$ cat src/rtl/adc_sampler.sv
// Periodic sampler for a 10-bit SPI ADC: one command/readback frame per sample tick.
// Define ADC_AVG_EN to average each conversion with the previous one.
module adc_sampler #(
  parameter int SCK_HALF      = 25,
  parameter int SAMPLE_PERIOD = 5000
) (
  input  logic       sysclk,
  input  logic       rst_n,
  input  logic       enable,
  input  logic       channel,
  output logic       adc_cs_n,
  output logic       adc_sck,
  output logic       adc_sdi,
  input  logic       adc_sdo,
  output logic [9:0] sample,
  output logic       data_valid,
  output logic       busy,
  output logic       overrun
);

  localparam int TICK_W = (SAMPLE_PERIOD > 1) ? $clog2(SAMPLE_PERIOD) : 1;
  localparam int HALF_W = (SCK_HALF > 1) ? $clog2(SCK_HALF) : 1;
  localparam logic [TICK_W-1:0] TICK_LAST = TICK_W'(SAMPLE_PERIOD - 1);
  localparam logic [HALF_W-1:0] HALF_LAST = HALF_W'(SCK_HALF - 1);
  localparam logic [3:0]        LAST_BIT  = 4'd15;

  typedef enum logic [2:0] {
    IDLE,
    SETUP,
    SHIFT,
    HOLD,
    DONE
  } state_t;

  state_t              state;
  state_t              state_next;
  logic [TICK_W-1:0]   tick_cnt;
  logic [HALF_W-1:0]   half_cnt;
  logic [HALF_W-1:0]   half_next;
  logic [3:0]          bit_cnt;
  logic [3:0]          bit_next;
  logic                sck_phase;
  logic                phase_next;
  logic                chan_lat;
  logic                chan_next;
  logic [9:0]          shift_reg;
  logic                tick;
  logic                half_last;
  logic                capture;
  logic                load_sample;
  logic                cs_n_next;
  logic                sck_next;
  logic                sdi_next;

  // Command word: start, single-ended, channel, MSB-first, then zeros.
  function automatic logic cmd_bit(input logic [3:0] idx, input logic ch);
    case (idx)
      4'd0, 4'd1, 4'd3: cmd_bit = 1'b1;
      4'd2:             cmd_bit = ch;
      default:          cmd_bit = 1'b0;
    endcase
  endfunction

  assign tick      = (tick_cnt == TICK_LAST);
  assign half_last = (half_cnt == HALF_LAST);
  assign busy      = (state != IDLE);

  always_ff @(posedge sysclk) begin
    if (!rst_n) begin
      tick_cnt <= '0;
    end else if (tick) begin
      tick_cnt <= '0;
    end else begin
      tick_cnt <= tick_cnt + 1'b1;
    end
  end

  always_comb begin
    state_next  = state;
    half_next   = half_cnt;
    bit_next    = bit_cnt;
    phase_next  = sck_phase;
    chan_next   = chan_lat;
    capture     = 1'b0;
    load_sample = 1'b0;
    case (state)
      IDLE: begin
        if (tick && enable) begin
          state_next = SETUP;
          half_next  = '0;
          chan_next  = channel;
        end
      end
      SETUP: begin
        if (half_last) begin
          state_next = SHIFT;
          half_next  = '0;
          bit_next   = '0;
          phase_next = 1'b0;
        end else begin
          half_next = half_cnt + 1'b1;
        end
      end
      SHIFT: begin
        // First high-phase cycle is the one on which adc_sck has just risen.
        capture = sck_phase && (half_cnt == '0);
        if (half_last) begin
          half_next = '0;
          if (sck_phase) begin
            phase_next = 1'b0;
            if (bit_cnt == LAST_BIT) begin
              state_next = HOLD;
            end else begin
              bit_next = bit_cnt + 1'b1;
            end
          end else begin
            phase_next = 1'b1;
          end
        end else begin
          half_next = half_cnt + 1'b1;
        end
      end
      HOLD: begin
        if (half_last) begin
          state_next  = DONE;
          half_next   = '0;
          load_sample = 1'b1;
        end else begin
          half_next = half_cnt + 1'b1;
        end
      end
      DONE: begin
        state_next = IDLE;
      end
      default: begin
        state_next = IDLE;
      end
    endcase

    // Pins are registered from next-state values so they line up with the state.
    cs_n_next = !((state_next == SETUP) || (state_next == SHIFT));
    sck_next  = (state_next == SHIFT) && phase_next;
    sdi_next  = (state_next == SHIFT) && cmd_bit(bit_next, chan_next);
  end

  always_ff @(posedge sysclk) begin
    if (!rst_n) begin
      state      <= IDLE;
      half_cnt   <= '0;
      bit_cnt    <= '0;
      sck_phase  <= 1'b0;
      chan_lat   <= 1'b0;
      adc_cs_n   <= 1'b1;
      adc_sck    <= 1'b0;
      adc_sdi    <= 1'b0;
      data_valid <= 1'b0;
      overrun    <= 1'b0;
    end else begin
      state      <= state_next;
      half_cnt   <= half_next;
      bit_cnt    <= bit_next;
      sck_phase  <= phase_next;
      chan_lat   <= chan_next;
      adc_cs_n   <= cs_n_next;
      adc_sck    <= sck_next;
      adc_sdi    <= sdi_next;
      data_valid <= load_sample;
      if (tick && (state != IDLE)) begin
        overrun <= 1'b1;
      end
    end
  end

  // All 16 bits are shifted in; the six leading ones fall off the top.
  always_ff @(posedge sysclk) begin
    if (!rst_n) begin
      shift_reg <= '0;
    end else if (capture) begin
      shift_reg <= {shift_reg[8:0], adc_sdo};
    end
  end

`ifdef ADC_AVG_EN
  logic [9:0]  prev_conv;
  logic [10:0] avg_sum;

  assign avg_sum = {1'b0, shift_reg} + {1'b0, prev_conv};

  always_ff @(posedge sysclk) begin
    if (!rst_n) begin
      sample    <= '0;
      prev_conv <= '0;
    end else if (load_sample) begin
      sample    <= avg_sum[10:1];
      prev_conv <= shift_reg;
    end
  end
`else
  always_ff @(posedge sysclk) begin
    if (!rst_n) begin
      sample <= '0;
    end else if (load_sample) begin
      sample <= shift_reg;
    end
  end
`endif

endmodule

$ cat config.mk
export PLATFORM = ihp-sg13g2
export DESIGN_NAME = adc_sampler
export DESIGN_NICKNAME = d
export VERILOG_FILES = /design/src/rtl/adc_sampler.sv
export SDC_FILE = /design/constraint.sdc
export NUM_CORES = 1
export LEC_CHECK = 0
export BUFFER_PORTS_ARGS = -buffer_cell sg13g2_buf_2
export CAP_MARGIN = 5
export CORE_MARGIN = 30
export CORE_UTILIZATION = 40
export DETAILED_ROUTE_END_ITERATION = 16
export SLEW_MARGIN = 20
export SYNTH_ARGS = -nofsm -noshare
export SYNTH_HDL_FRONTEND = slang
export SYNTH_SLANG_ARGS = --single-unit
export TNS_END_PERCENT = 50
$ cat constraint.sdc
create_clock -name sysclk -period 1.4 [get_ports sysclk]
set_input_delay 0.21 -clock sysclk [delete_from_list [all_inputs] [get_ports sysclk]]
set_output_delay 0.21 -clock sysclk [all_outputs]
set_load 0.01 [all_outputs]
==> run_results.csv, run 1 <==
group,metric,value,unit
timing,finalSetupTns,0,ns
power,vdd_drop_max,0.00485,V
logic_synthesis,synthDistinctLibCells,34,
logic_synthesis,synth-compound-area-share,0.0689,
placed_design,port_buffers,20,
grt,grt_usage,0.0371,
power,power.total,2590,uW
setup_path,crit_chain,"nand3_1 -> or4_1 -> o21ai_1 -> buf_8 -> nor2_1",
floorplanning,coreArea,11500,sq um
setup_path,required,1.52,ns
timing,rsz0062_at_grt,"no",
placed_design,gp_congestion,0.478,
timing,worst_slack,0.142,ns
logic_synthesis,synthesis.area,4770,sq um
power,power_leakage,0.385,uW
logic_synthesis,yosysWarnings,1,
layout,largest_register_ffs,13,
timing,finClkSkew,0.00818,ns
logic_synthesis,synth.mux.area_fraction,0.0837,
logic_synthesis,syn_avg_cell_area,17.7,sq um
floorplanning,die_area,28600,sq um
logic_synthesis,synth-xor-area-share,0.0396,
setup_path,cp-start-kind,"flip-flop",
layout,area_delta_synth_final,16.7,%
setup_path,r2r_end,"tick_cnt[12]$_SDFF_PP0_",
routing,drc,0,
logic_synthesis,synth_top_area_share,0.524,
grt,grt_overflow_total,0,
setup_path,timing.rr.start,"tick_cnt[0]$_SDFF_PP0_",
timing,drv_fanout,0,
min_path,hold_start,"channel",
placed_design,dp_slack,0.139,ns
floorplanning,initial_utilization,0.415,
floorplanning,num_io_pins,21,
routing,wire_per_inst,20.6,um
setup_path,path_max_fanout,6,
floorplanning,tap_cells,0,
grt,grt_pass1_wl,12100,um
layout,n_antenna_cell,0,
setup_path,crit_type,"reg -> reg",
logic_synthesis,syn_inst,269,
setup_path,crit_arrival,1.38,ns
cts,path_clk_slew,0.05,ns
logic_synthesis,yosysMostFrequentCell,"dfrbpq_1",
cts,clock_sinks,51,
timing,period_share,0.898,
logic_synthesis,synthSimpleGateAreaFrac,0.246,
routing,antenna_left,0,
logic_synthesis,synth_comb_area_leader,"simple AND/OR/NAND/NOR gates",
layout,nets,369,
cts,ctsResizeCount,0,
setup_path,cp_top_family,"simple AND/OR/NAND/NOR gates",
min_path,min_path_type,"in -> reg",
timing,tightest_slew,0.336,ns
cts,cts_max_level,3,
status,status,"complete, no violations",
setup_path,cp.depth,5,
logic_synthesis,ys_ff_latch,51,
routing,vias_per_cell,5.41,
grt,grt_max_degree,9,
timing,setup_viol,0,
logic_synthesis,ys_top_cells_by_count,"dfrbpq_1, and2_1, mux2_1",
layout,stdcell_area,5560,sq um
cts,cts_root_buffer,"buf_4",
setup_path,slowest_stage,"o21ai_1",
cts,clock_latency,0.23,ns
placed_design,dpl_cell_area,5410,sq um
logic_synthesis,synth_area_leaders,"dfrbpq_1, mux2_1, and2_1",
floorplanning,rows,28,
floorplanning,dieHeight,169,um
routing,drt_pass1_iterations,4,
flow_run,cap_violations,0,
routing,vias,1986,
logic_synthesis,yosysSeqAreaShare,0.524,
grt,grt_pass1_vias,1994,
timing,fin_crit,1.26,ns
setup_path,worstSetupEndpointType,"flip-flop",
setup_path,max_stage_delay,0.29,ns
cts,hold_buffers,0,
routing,first_iter_violations,86,
timing,finalMaxSlewViolations,0,
routing,drt_wl_total,7560,um
setup_path,worst-path-buf-inv,1,
grt,antenna_found_initial,0,
logic_synthesis,yosysTopAreaCell,"dfrbpq_1",
cts,numCtsBuffers,9,
timing,slew_headroom,0.866,
timing,hold_violations,0,
power,powerDensity,465,nW/um^2
min_path,whs_path_depth,3,
cts,cts_tree,"built",
logic_synthesis,ys.flop_type,"dfrbpq_1",
timing,fmax,0.795,GHz
cts,clk_path_buf_depth,2,
cts,postCtsSetupRepairBufs,0,
floorplanning,fp.dieW,169,um
placed_design,dp_hpwl,5890,um
setup_path,r2r_cells,5,
min_path,whs_endpoint,"chan_lat$_SDFF_PN0_",
layout,drive_above_1_share,0.101,
setup_path,r2r_slack,0.14,ns
==> worst reg2reg max path, stage delays in order (launching register included) <==
cell and delay, ns:
dfrbpq_1 0.24, nand3_1 0.17, or4_1 0.25, o21ai_1 0.29, buf_8 0.16, nor2_1 0.04
==> layout make-up <==
| type | instances | area, sq um |
|---|---|---|
| Inverter | 13 | 72.6 |
| Fill cell | 702 | 5920 |
| Clock inverter | 5 | 27.2 |
| Timing Repair Buffer | 44 | 374 |
| Tie cell | 51 | 370 |
| Sequential cell | 51 | 2500 |
| Clock buffer | 9 | 131 |
| Multi-Input combinational cell | 194 | 2090 |
==> logic make-up (layout without fill, tap and decap cells) <==
| logic type | count (synthesis) | after routing |
|---|---|---|
| xor+xnor | 13 | 13 |
| compound gates | 34 | 34 |
| other cells | 1 | 51 |
| simple gates | 125 | 125 |
| flops | 51 | 51 |
| mux | 22 | 22 |
| buf+inv | 23 | 71 |
==> worst max-delay path by stage <==
stage	startpoint	end	slack, ns
2_1_floorplan	half_cnt[0]$_SDFFE_PN0P_	sample[0]$_SDFFE_PN0P_	0.35
3_3_place_gp	tick_cnt[0]$_SDFF_PP0_	tick_cnt[10]$_SDFF_PP0_	0.19
3_5_place_dp	tick_cnt[0]$_SDFF_PP0_	tick_cnt[12]$_SDFF_PP0_	0.14
4_1_cts	tick_cnt[0]$_SDFF_PP0_	tick_cnt[12]$_SDFF_PP0_	0.13
5_1_grt	tick_cnt[0]$_SDFF_PP0_	tick_cnt[12]$_SDFF_PP0_	0.04
6_report	tick_cnt[0]$_SDFF_PP0_	tick_cnt[12]$_SDFF_PP0_	0.14
==> routing by layer <==
metal | vias up | wire length (um) | GRT usage
Metal1 | 1116 | - | -
Metal2 | 839 | 4410 | 0.0990
Metal5 | - | 0 | 0
Metal4 | 0 | 148 | 0
Metal3 | 31 | 3010 | 0.0544
==> report_power, final <==
| part | internal [uW] | switching, uW |
|---|---|---|
| Combinational | 13.4 | 34.8 |
| Clock | 248 | 319 |
| Sequential | 1970 | 5.43 |
==> per-stage QoR <==
| step | instances | utilization | hold slack, ns |
|---|---|---|---|
| after detailed placement | 353 | 0.471 | 0.282 |
| after global routing | 367 | 0.485 | 0.197 |
| final | 367 | 0.485 | 0.230 |
| after CTS | 367 | 0.485 | 0.212 |
| after floorplan | 319 | - | 0.295 |
| after global placement | 353 | 0.471 | 0.292 |
==> cell usage in the layout, fill, tap and decap left out, drive strengths merged, types with 3 or more instances in the layout <==
| cell type | n |
|---|---|
| tiehi | 51 |
| or2 | 3 |
| nand2 | 11 |
| nor2b | 6 |
| a22oi | 3 |
| nand2b | 5 |
| xnor2 | 10 |
| o21ai | 12 |
| nor2 | 21 |
| nand3 | 9 |
| dfrbpq | 51 |
| mux2 | 22 |
| a21oi | 16 |
| and4 | 5 |
| buf | 53 |
| nand4 | 6 |
| xor2 | 3 |
| nor3 | 15 |
| and2 | 30 |
| inv | 18 |
| and3 | 3 |
| nor4 | 7 |
No activity file was read; power rests on OpenSTA's default activity.
==> inputs of run 2 (changes only) <==
CORE_MARGIN = unset   (was 30)
SLEW_MARGIN = unset   (was 20)
clock period = 1 ns   (was 1.4 ns; I/O delays follow)
==> run 2 against run 1 <==
  * Clock skew about the same
  * Final cell count increased by 20%
  * Highest routed layer unchanged
  * Count of clock-buffer cells in the layout is 2 higher
  * The run now ends with negative setup slack unresolved
  * Fmax grew 17%
  * Sequential share of layout area is 5.3 points lower
  * Global-route usage up 2.0 points
  * Setup slack got worse by 0.22 ns
==> run_results.csv, run 2 (synthesis results as in run 1) <==
group,metric,value,unit
floorplanning,num_io_pins,21,
floorplanning,dieHeight,144,um
placed_design,dp_hpwl,6210,um
timing,fmax,0.929,GHz
timing,finalMaxSlewViolations,0,
setup_path,worstSetupEndpointType,"flip-flop",
grt,grt_usage,0.0575,
cts,clk_path_buf_depth,2,
cts,cts_max_level,3,
cts,path_clk_slew,0.05,ns
layout,layout.cells.non_filler,440,
placed_design,dpl_cell_area,5800,sq um
timing,hold_violations,0,
layout,area_delta_synth_final,33.3,%
min_path,min_path_type,"in -> reg",
setup_path,required,1.08,ns
floorplanning,initial_utilization,0.415,
routing,drt_wl_total,8390,um
layout,layout_commonest_cell,"buf_1",
timing,finClkSkew,0.00806,ns
layout,nets,440,
timing,worst_slack,-0.0765,ns
layout,largest_register_ffs,13,
power,p_sw_frac,0.142,
routing,vias,2255,
cts,clock_latency,0.23,ns
power,comb_power_share,0.024,
placed_design,dp_slack,-0.0873,ns
setup_path,crit_chain,"buf_8 -> nor3_2 -> buf_2 -> buf_2 -> o21ai_1 -> a221oi_1",
power,power.total,3670,uW
power,powerDensity,577,nW/um^2
layout,final_cell_mix,"buf_1, tiehi, dfrbpq_1, buf_2, and2_1",
routing,first_iter_violations,146,
setup_path,crit_type,"reg -> reg",
layout,stdcell_area,6360,sq um
power,p_int,3150,uW
grt,grt_pass1_wl,13900,um
setup_path,cpMostUsedCell,"buf_2",
power,power_switching,520,uW
timing,slew_headroom,0.924,
timing,setup_viol,41,
cts,cts_tree,"built",
setup_path,r2r_cells,6,
setup_path,cp-start-kind,"flip-flop",
layout,n_antenna_cell,0,
setup_path,path_max_fanout,3,
timing,fin_crit,1.08,ns
grt,grt_pass1_vias,2364,
routing,wire_per_inst,19.1,um
power,vdd_drop_max,0.00368,V
flow_run,cap_violations,0,
min_path,whs_path_depth,3,
setup_path,slowest_stage,"dfrbpq_2",
timing,drv_fanout,0,
layout,drive_above_1_share,0.220,
floorplanning,fp.dieW,144,um
routing,drc,0,
placed_design,dp.cells,403,
power,power_leakage,0.353,uW
setup_path,max_stage_delay,0.22,ns
floorplanning,die_area,20800,sq um
placed_design,port_buffers,20,
floorplanning,tap_cells,0,
grt,grt_overflow_total,0,
routing,drt_pass1_iterations,4,
cts,hold_buffers,0,
power,p_clk_frac,0.225,
grt,grt_max_degree,9,
grt,antenna_found_initial,0,
cts,cts_root_buffer,"buf_4",
timing,rsz0062_at_grt,"yes",
layout,final_core_util,0.554,
floorplanning,rows,28,
routing,vias_per_cell,5.13,
power,seqPwrFrac,0.752,
setup_path,crit_arrival,1.16,ns
timing,period_share,1.08,
cts,clock_sinks,51,
status,violations,"negative setup slack",
cts,numCtsBuffers,9,
status,status,"complete, but fails checks",
timing,tightest_slew,0.189,ns
floorplanning,coreArea,11500,sq um
routing,antenna_left,0,
placed_design,gp_congestion,0.468,
[run 2: per-layer routing]
layer   wire, um  part of all wire  track usage
Metal2      4640              0.55        0.148
Metal3      3510              0.42       0.0884
Metal4       231             0.028      0.00110
Metal5         0                 0            0
[run 2: metrics by stage]
step                      setup TNS [ns]  hold slack (ns)
after global placement             -1.17            0.295
after detailed placement           -1.62            0.292
after CTS                          -1.50            0.169
final                              -2.00            0.185
after floorplan                 -0.00483            0.272
after global routing               -6.09            0.167
[run 2: area by class of cell]
| type | count | area [sq um] |
|---|---|---|
| Fill cell | 636 | 5130 |
| Clock buffer | 11 | 145 |
| Timing Repair Buffer | 115 | 1000 |
| Multi-Input combinational cell | 194 | 2220 |
| Tie cell | 51 | 370 |
| Clock inverter | 5 | 27.2 |
| Inverter | 13 | 72.6 |
| Sequential cell | 51 | 2520 |
[run 2: power groups by stage]
stage               logic, uW  clock network, uW  registers (uW)
floorplan                43.9                  0            2800
global placement         77.2                  0            2800
detailed placement       77.7                  0            2800
CTS                      82.5                867            2760
global route              100                940            2750
finish                   87.8                824            2760
[run 2: timing repair]
| action | in CTS | in global routing |
|---|---|---|
| gates cloned | 0 | 0 |
| pin swaps | 25 | 14 |
| setup buffers | 17 | 5 |
| gates resized for setup | 36 | 12 |
| setup endpoints to repair | 46 | 49 |
[run 2: worst paths after layout]
path | slack (ns) | start | end
setup reg to reg | -0.08 | state[1]$_SDFF_PN0_ | half_cnt[4]$_SDFFE_PN0P_
hold / removal | 0.18 | adc_sdo | shift_reg[0]$_SDFFE_PN0P_
setup / recovery | -0.08 | state[1]$_SDFF_PN0_ | half_cnt[4]$_SDFFE_PN0P_
hold reg to reg | 0.30 | overrun$_SDFFE_PN0P_ | overrun$_SDFFE_PN0P_
[run 2: worst max-delay path, delay by kind of cell (launching register included)]
family | cells | cell delay (ns)
buffers and inverters | 3 | 0.31
AND/OR/NAND/NOR | 1 | 0.14
flip-flops | 1 | 0.22
AO/OA/AOI/OAI | 2 | 0.26
==> inputs of run 3 (changes only) <==
==> constraint.sdc (replaced) <==
create_clock -name sysclk -period 1 [get_ports sysclk]
set_input_delay 0.05 -clock sysclk [delete_from_list [all_inputs] [get_ports sysclk]]
set_output_delay 0.05 -clock sysclk [all_outputs]
set_load 0.01 [all_outputs]
==> run 3 against run 2 <==
  * The run still ends with negative setup slack unresolved
  * Utilization up 0.095 points
  * Combinational power fell by 4.7%
  * Largest power group unchanged
  * Worst hold slack worse by 0.10 ns
  * Fmax about the same
  * Total power is 0.43% lower
  * Critical path depth unchanged
  * Setup slack about the same
==> run_results.csv, run 3 (synthesis results as in run 1) <==
group,metric,value,unit
layout,nets,437,
timing,drv_fanout,0,
setup_path,worstSetupEndpointType,"flip-flop",
flow_run,cap_violations,0,
layout,n_antenna_cell,0,
setup_path,max_stage_delay,0.21,ns
routing,drc,0,
cts,hold_buffers,0,
routing,dr_wl_metal3,3280,um
placed_design,gp_congestion,0.472,
routing,drt_wl_total,8380,um
cts,cts_root_buffer,"buf_4",
timing,finalMaxSlewViolations,0,
placed_design,port_buffers,20,
setup_path,crit_path_start,"half_cnt[2]$_SDFFE_PN0P_",
layout,drive_above_1_share,0.227,
floorplanning,die_area,20800,sq um
min_path,hold_start,"adc_sdo",
power,powerDensity,574,nW/um^2
routing,top_layer_used,"Metal5",
power,seqPwrFrac,0.754,
floorplanning,rows,28,
power,p_clk_frac,0.223,
routing,vias_per_cell,5.02,
setup_path,cp-start-kind,"flip-flop",
placed_design,dp_hpwl,6310,um
setup_path,crit_arrival,1.20,ns
floorplanning,coreArea,11500,sq um
power,vdd_drop_max,0.00726,V
routing,antenna_left,0,
floorplanning,tap_cells,0,
setup_path,required,1.12,ns
timing,period_share,1.08,
timing,hold_violations,0,
placed_design,dp.cells,409,
setup_path,cpMostUsedCell,"buf_1",
timing,worst_slack,-0.0766,ns
setup_path,crit_chain,"nor3_2 -> buf_1 -> and3_2 -> buf_1 -> and4_1 -> nor3_1",
routing,vias,2195,
routing,drt_pass1_iterations,4,
status,violations,"negative setup slack",
power,power_switching,508,uW
floorplanning,initial_utilization,0.415,
cts,cts_max_level,3,
grt,antenna_found_initial,0,
grt,grt_pass1_vias,2384,
routing,first_iter_violations,162,
timing,rsz0062_at_grt,"yes",
cts,clock_latency,0.23,ns
min_path,min_path_type,"in -> reg",
cts,clk_path_buf_depth,2,
layout,final_cell_mix,"buf_1, tiehi, dfrbpq_1, buf_2, and2_1",
cts,numCtsBuffers,9,
setup_path,slowest_stage,"and3_2",
floorplanning,num_io_pins,21,
timing,finClkSkew,0.00813,ns
timing,tightest_slew,0.206,ns
power,p_int,3150,uW
routing,wire_per_inst,19.2,um
layout,final_core_util,0.555,
timing,setup_viol,43,
layout,area_delta_synth_final,33.6,%
power,power_leakage,0.347,uW
timing,fin_crit,1.08,ns
power,p_sw_frac,0.139,
cts,path_clk_slew,0.05,ns
routing,wl_metal4,379,um
setup_path,crit_type,"reg -> reg",
layout,largest_register_ffs,13,
layout,layout.cells.non_filler,437,
floorplanning,dieHeight,144,um
cts,clock_sinks,51,
cts,cts_tree,"built",
timing,slew_headroom,0.918,
grt,grt_max_degree,9,
routing,routedLengthmetal2,4700,um
grt,grt_overflow_total,0,
setup_path,timing.rr.start,"half_cnt[2]$_SDFFE_PN0P_",
floorplanning,fp.dieW,144,um
power,comb_power_share,0.023,
layout,layout_commonest_cell,"buf_1",
timing,fmax,0.929,GHz
status,status,"complete, but fails checks",
grt,grt_pass1_wl,13800,um
setup_path,path_max_fanout,8,
grt,grt_usage,0.0564,
## run 3: cell count changes in the layout (fill, tap and decap cells not counted), moves of 2 or more
cell / previous run / this run
dfrbpq_1: 39 / 41
dfrbpq_2: 12 / 10
buf_2: 39 / 37
buf_1: 70 / 67
## run 3: metrics by stage
step	cell area [sq um]	worst slack, ns	power, uW	setup TNS, ns	hold WS (ns)
global route	6370	-0.137	3770	-4.19	0.0566
floorplan	5140	-0.00483	2840	-0.00483	0.172
finish	6370	-0.0766	3650	-1.28	0.0799
CTS	6210	-0.0608	3680	-0.960	0.0673
detailed placement	5850	-0.105	2870	-1.03	0.279
global placement	5850	-0.0576	2870	-0.554	0.281
## run 3: layout make-up
class	instances	area (sq um)
fill	656	5110
multi-input combinational	194	2240
sequential	51	2520
clock inverter	5	27.2
inverter	13	72.6
clock buffer	11	145
timing repair buffer	112	998
tie	51	370
## run 3: power by group through the flow
stage                     combinational [uW]  sequential, uW  clock (uW)
after CTS                               78.6            2750         850
after global placement                  74.2            2800           0
after floorplan                         43.9            2800           0
after global routing                    97.6            2750         924
final                                   83.7            2760         814
after detailed placement                74.9            2800           0
## run 3: timing repair
action / CTS / global route
setup buffers: 8 / 4
endpoints found under the hold margin: 0 / 0
endpoints found under the setup margin: 43 / 48
pin swaps: 21 / 18
resized for setup: 26 / 27
## run 3: path summary, 6_finish.rpt
kind | end | slack, ns | cells after the start
setup / recovery | bit_cnt[1]$_SDFF_PN0_ | -0.08 | 6
hold / removal | shift_reg[0]$_SDFFE_PN0P_ | 0.08 | 3
setup reg to reg | bit_cnt[1]$_SDFF_PN0_ | -0.08 | 6
hold reg to reg | overrun$_SDFFE_PN0P_ | 0.32 | 2
## run 3: metal layers
layer,global-route usage,vias to the layer above
Metal4,0.00329,2
Metal3,0.0833,64
Metal2,0.147,876
Metal5,0,-
Metal1,-,1253
## run 3: critical path, delay by kind of cell (launching register included)
kind / cells / cell delay (ns)
flops: 1 / 0.19
simple gates: 4 / 0.55
buf+inv: 2 / 0.21
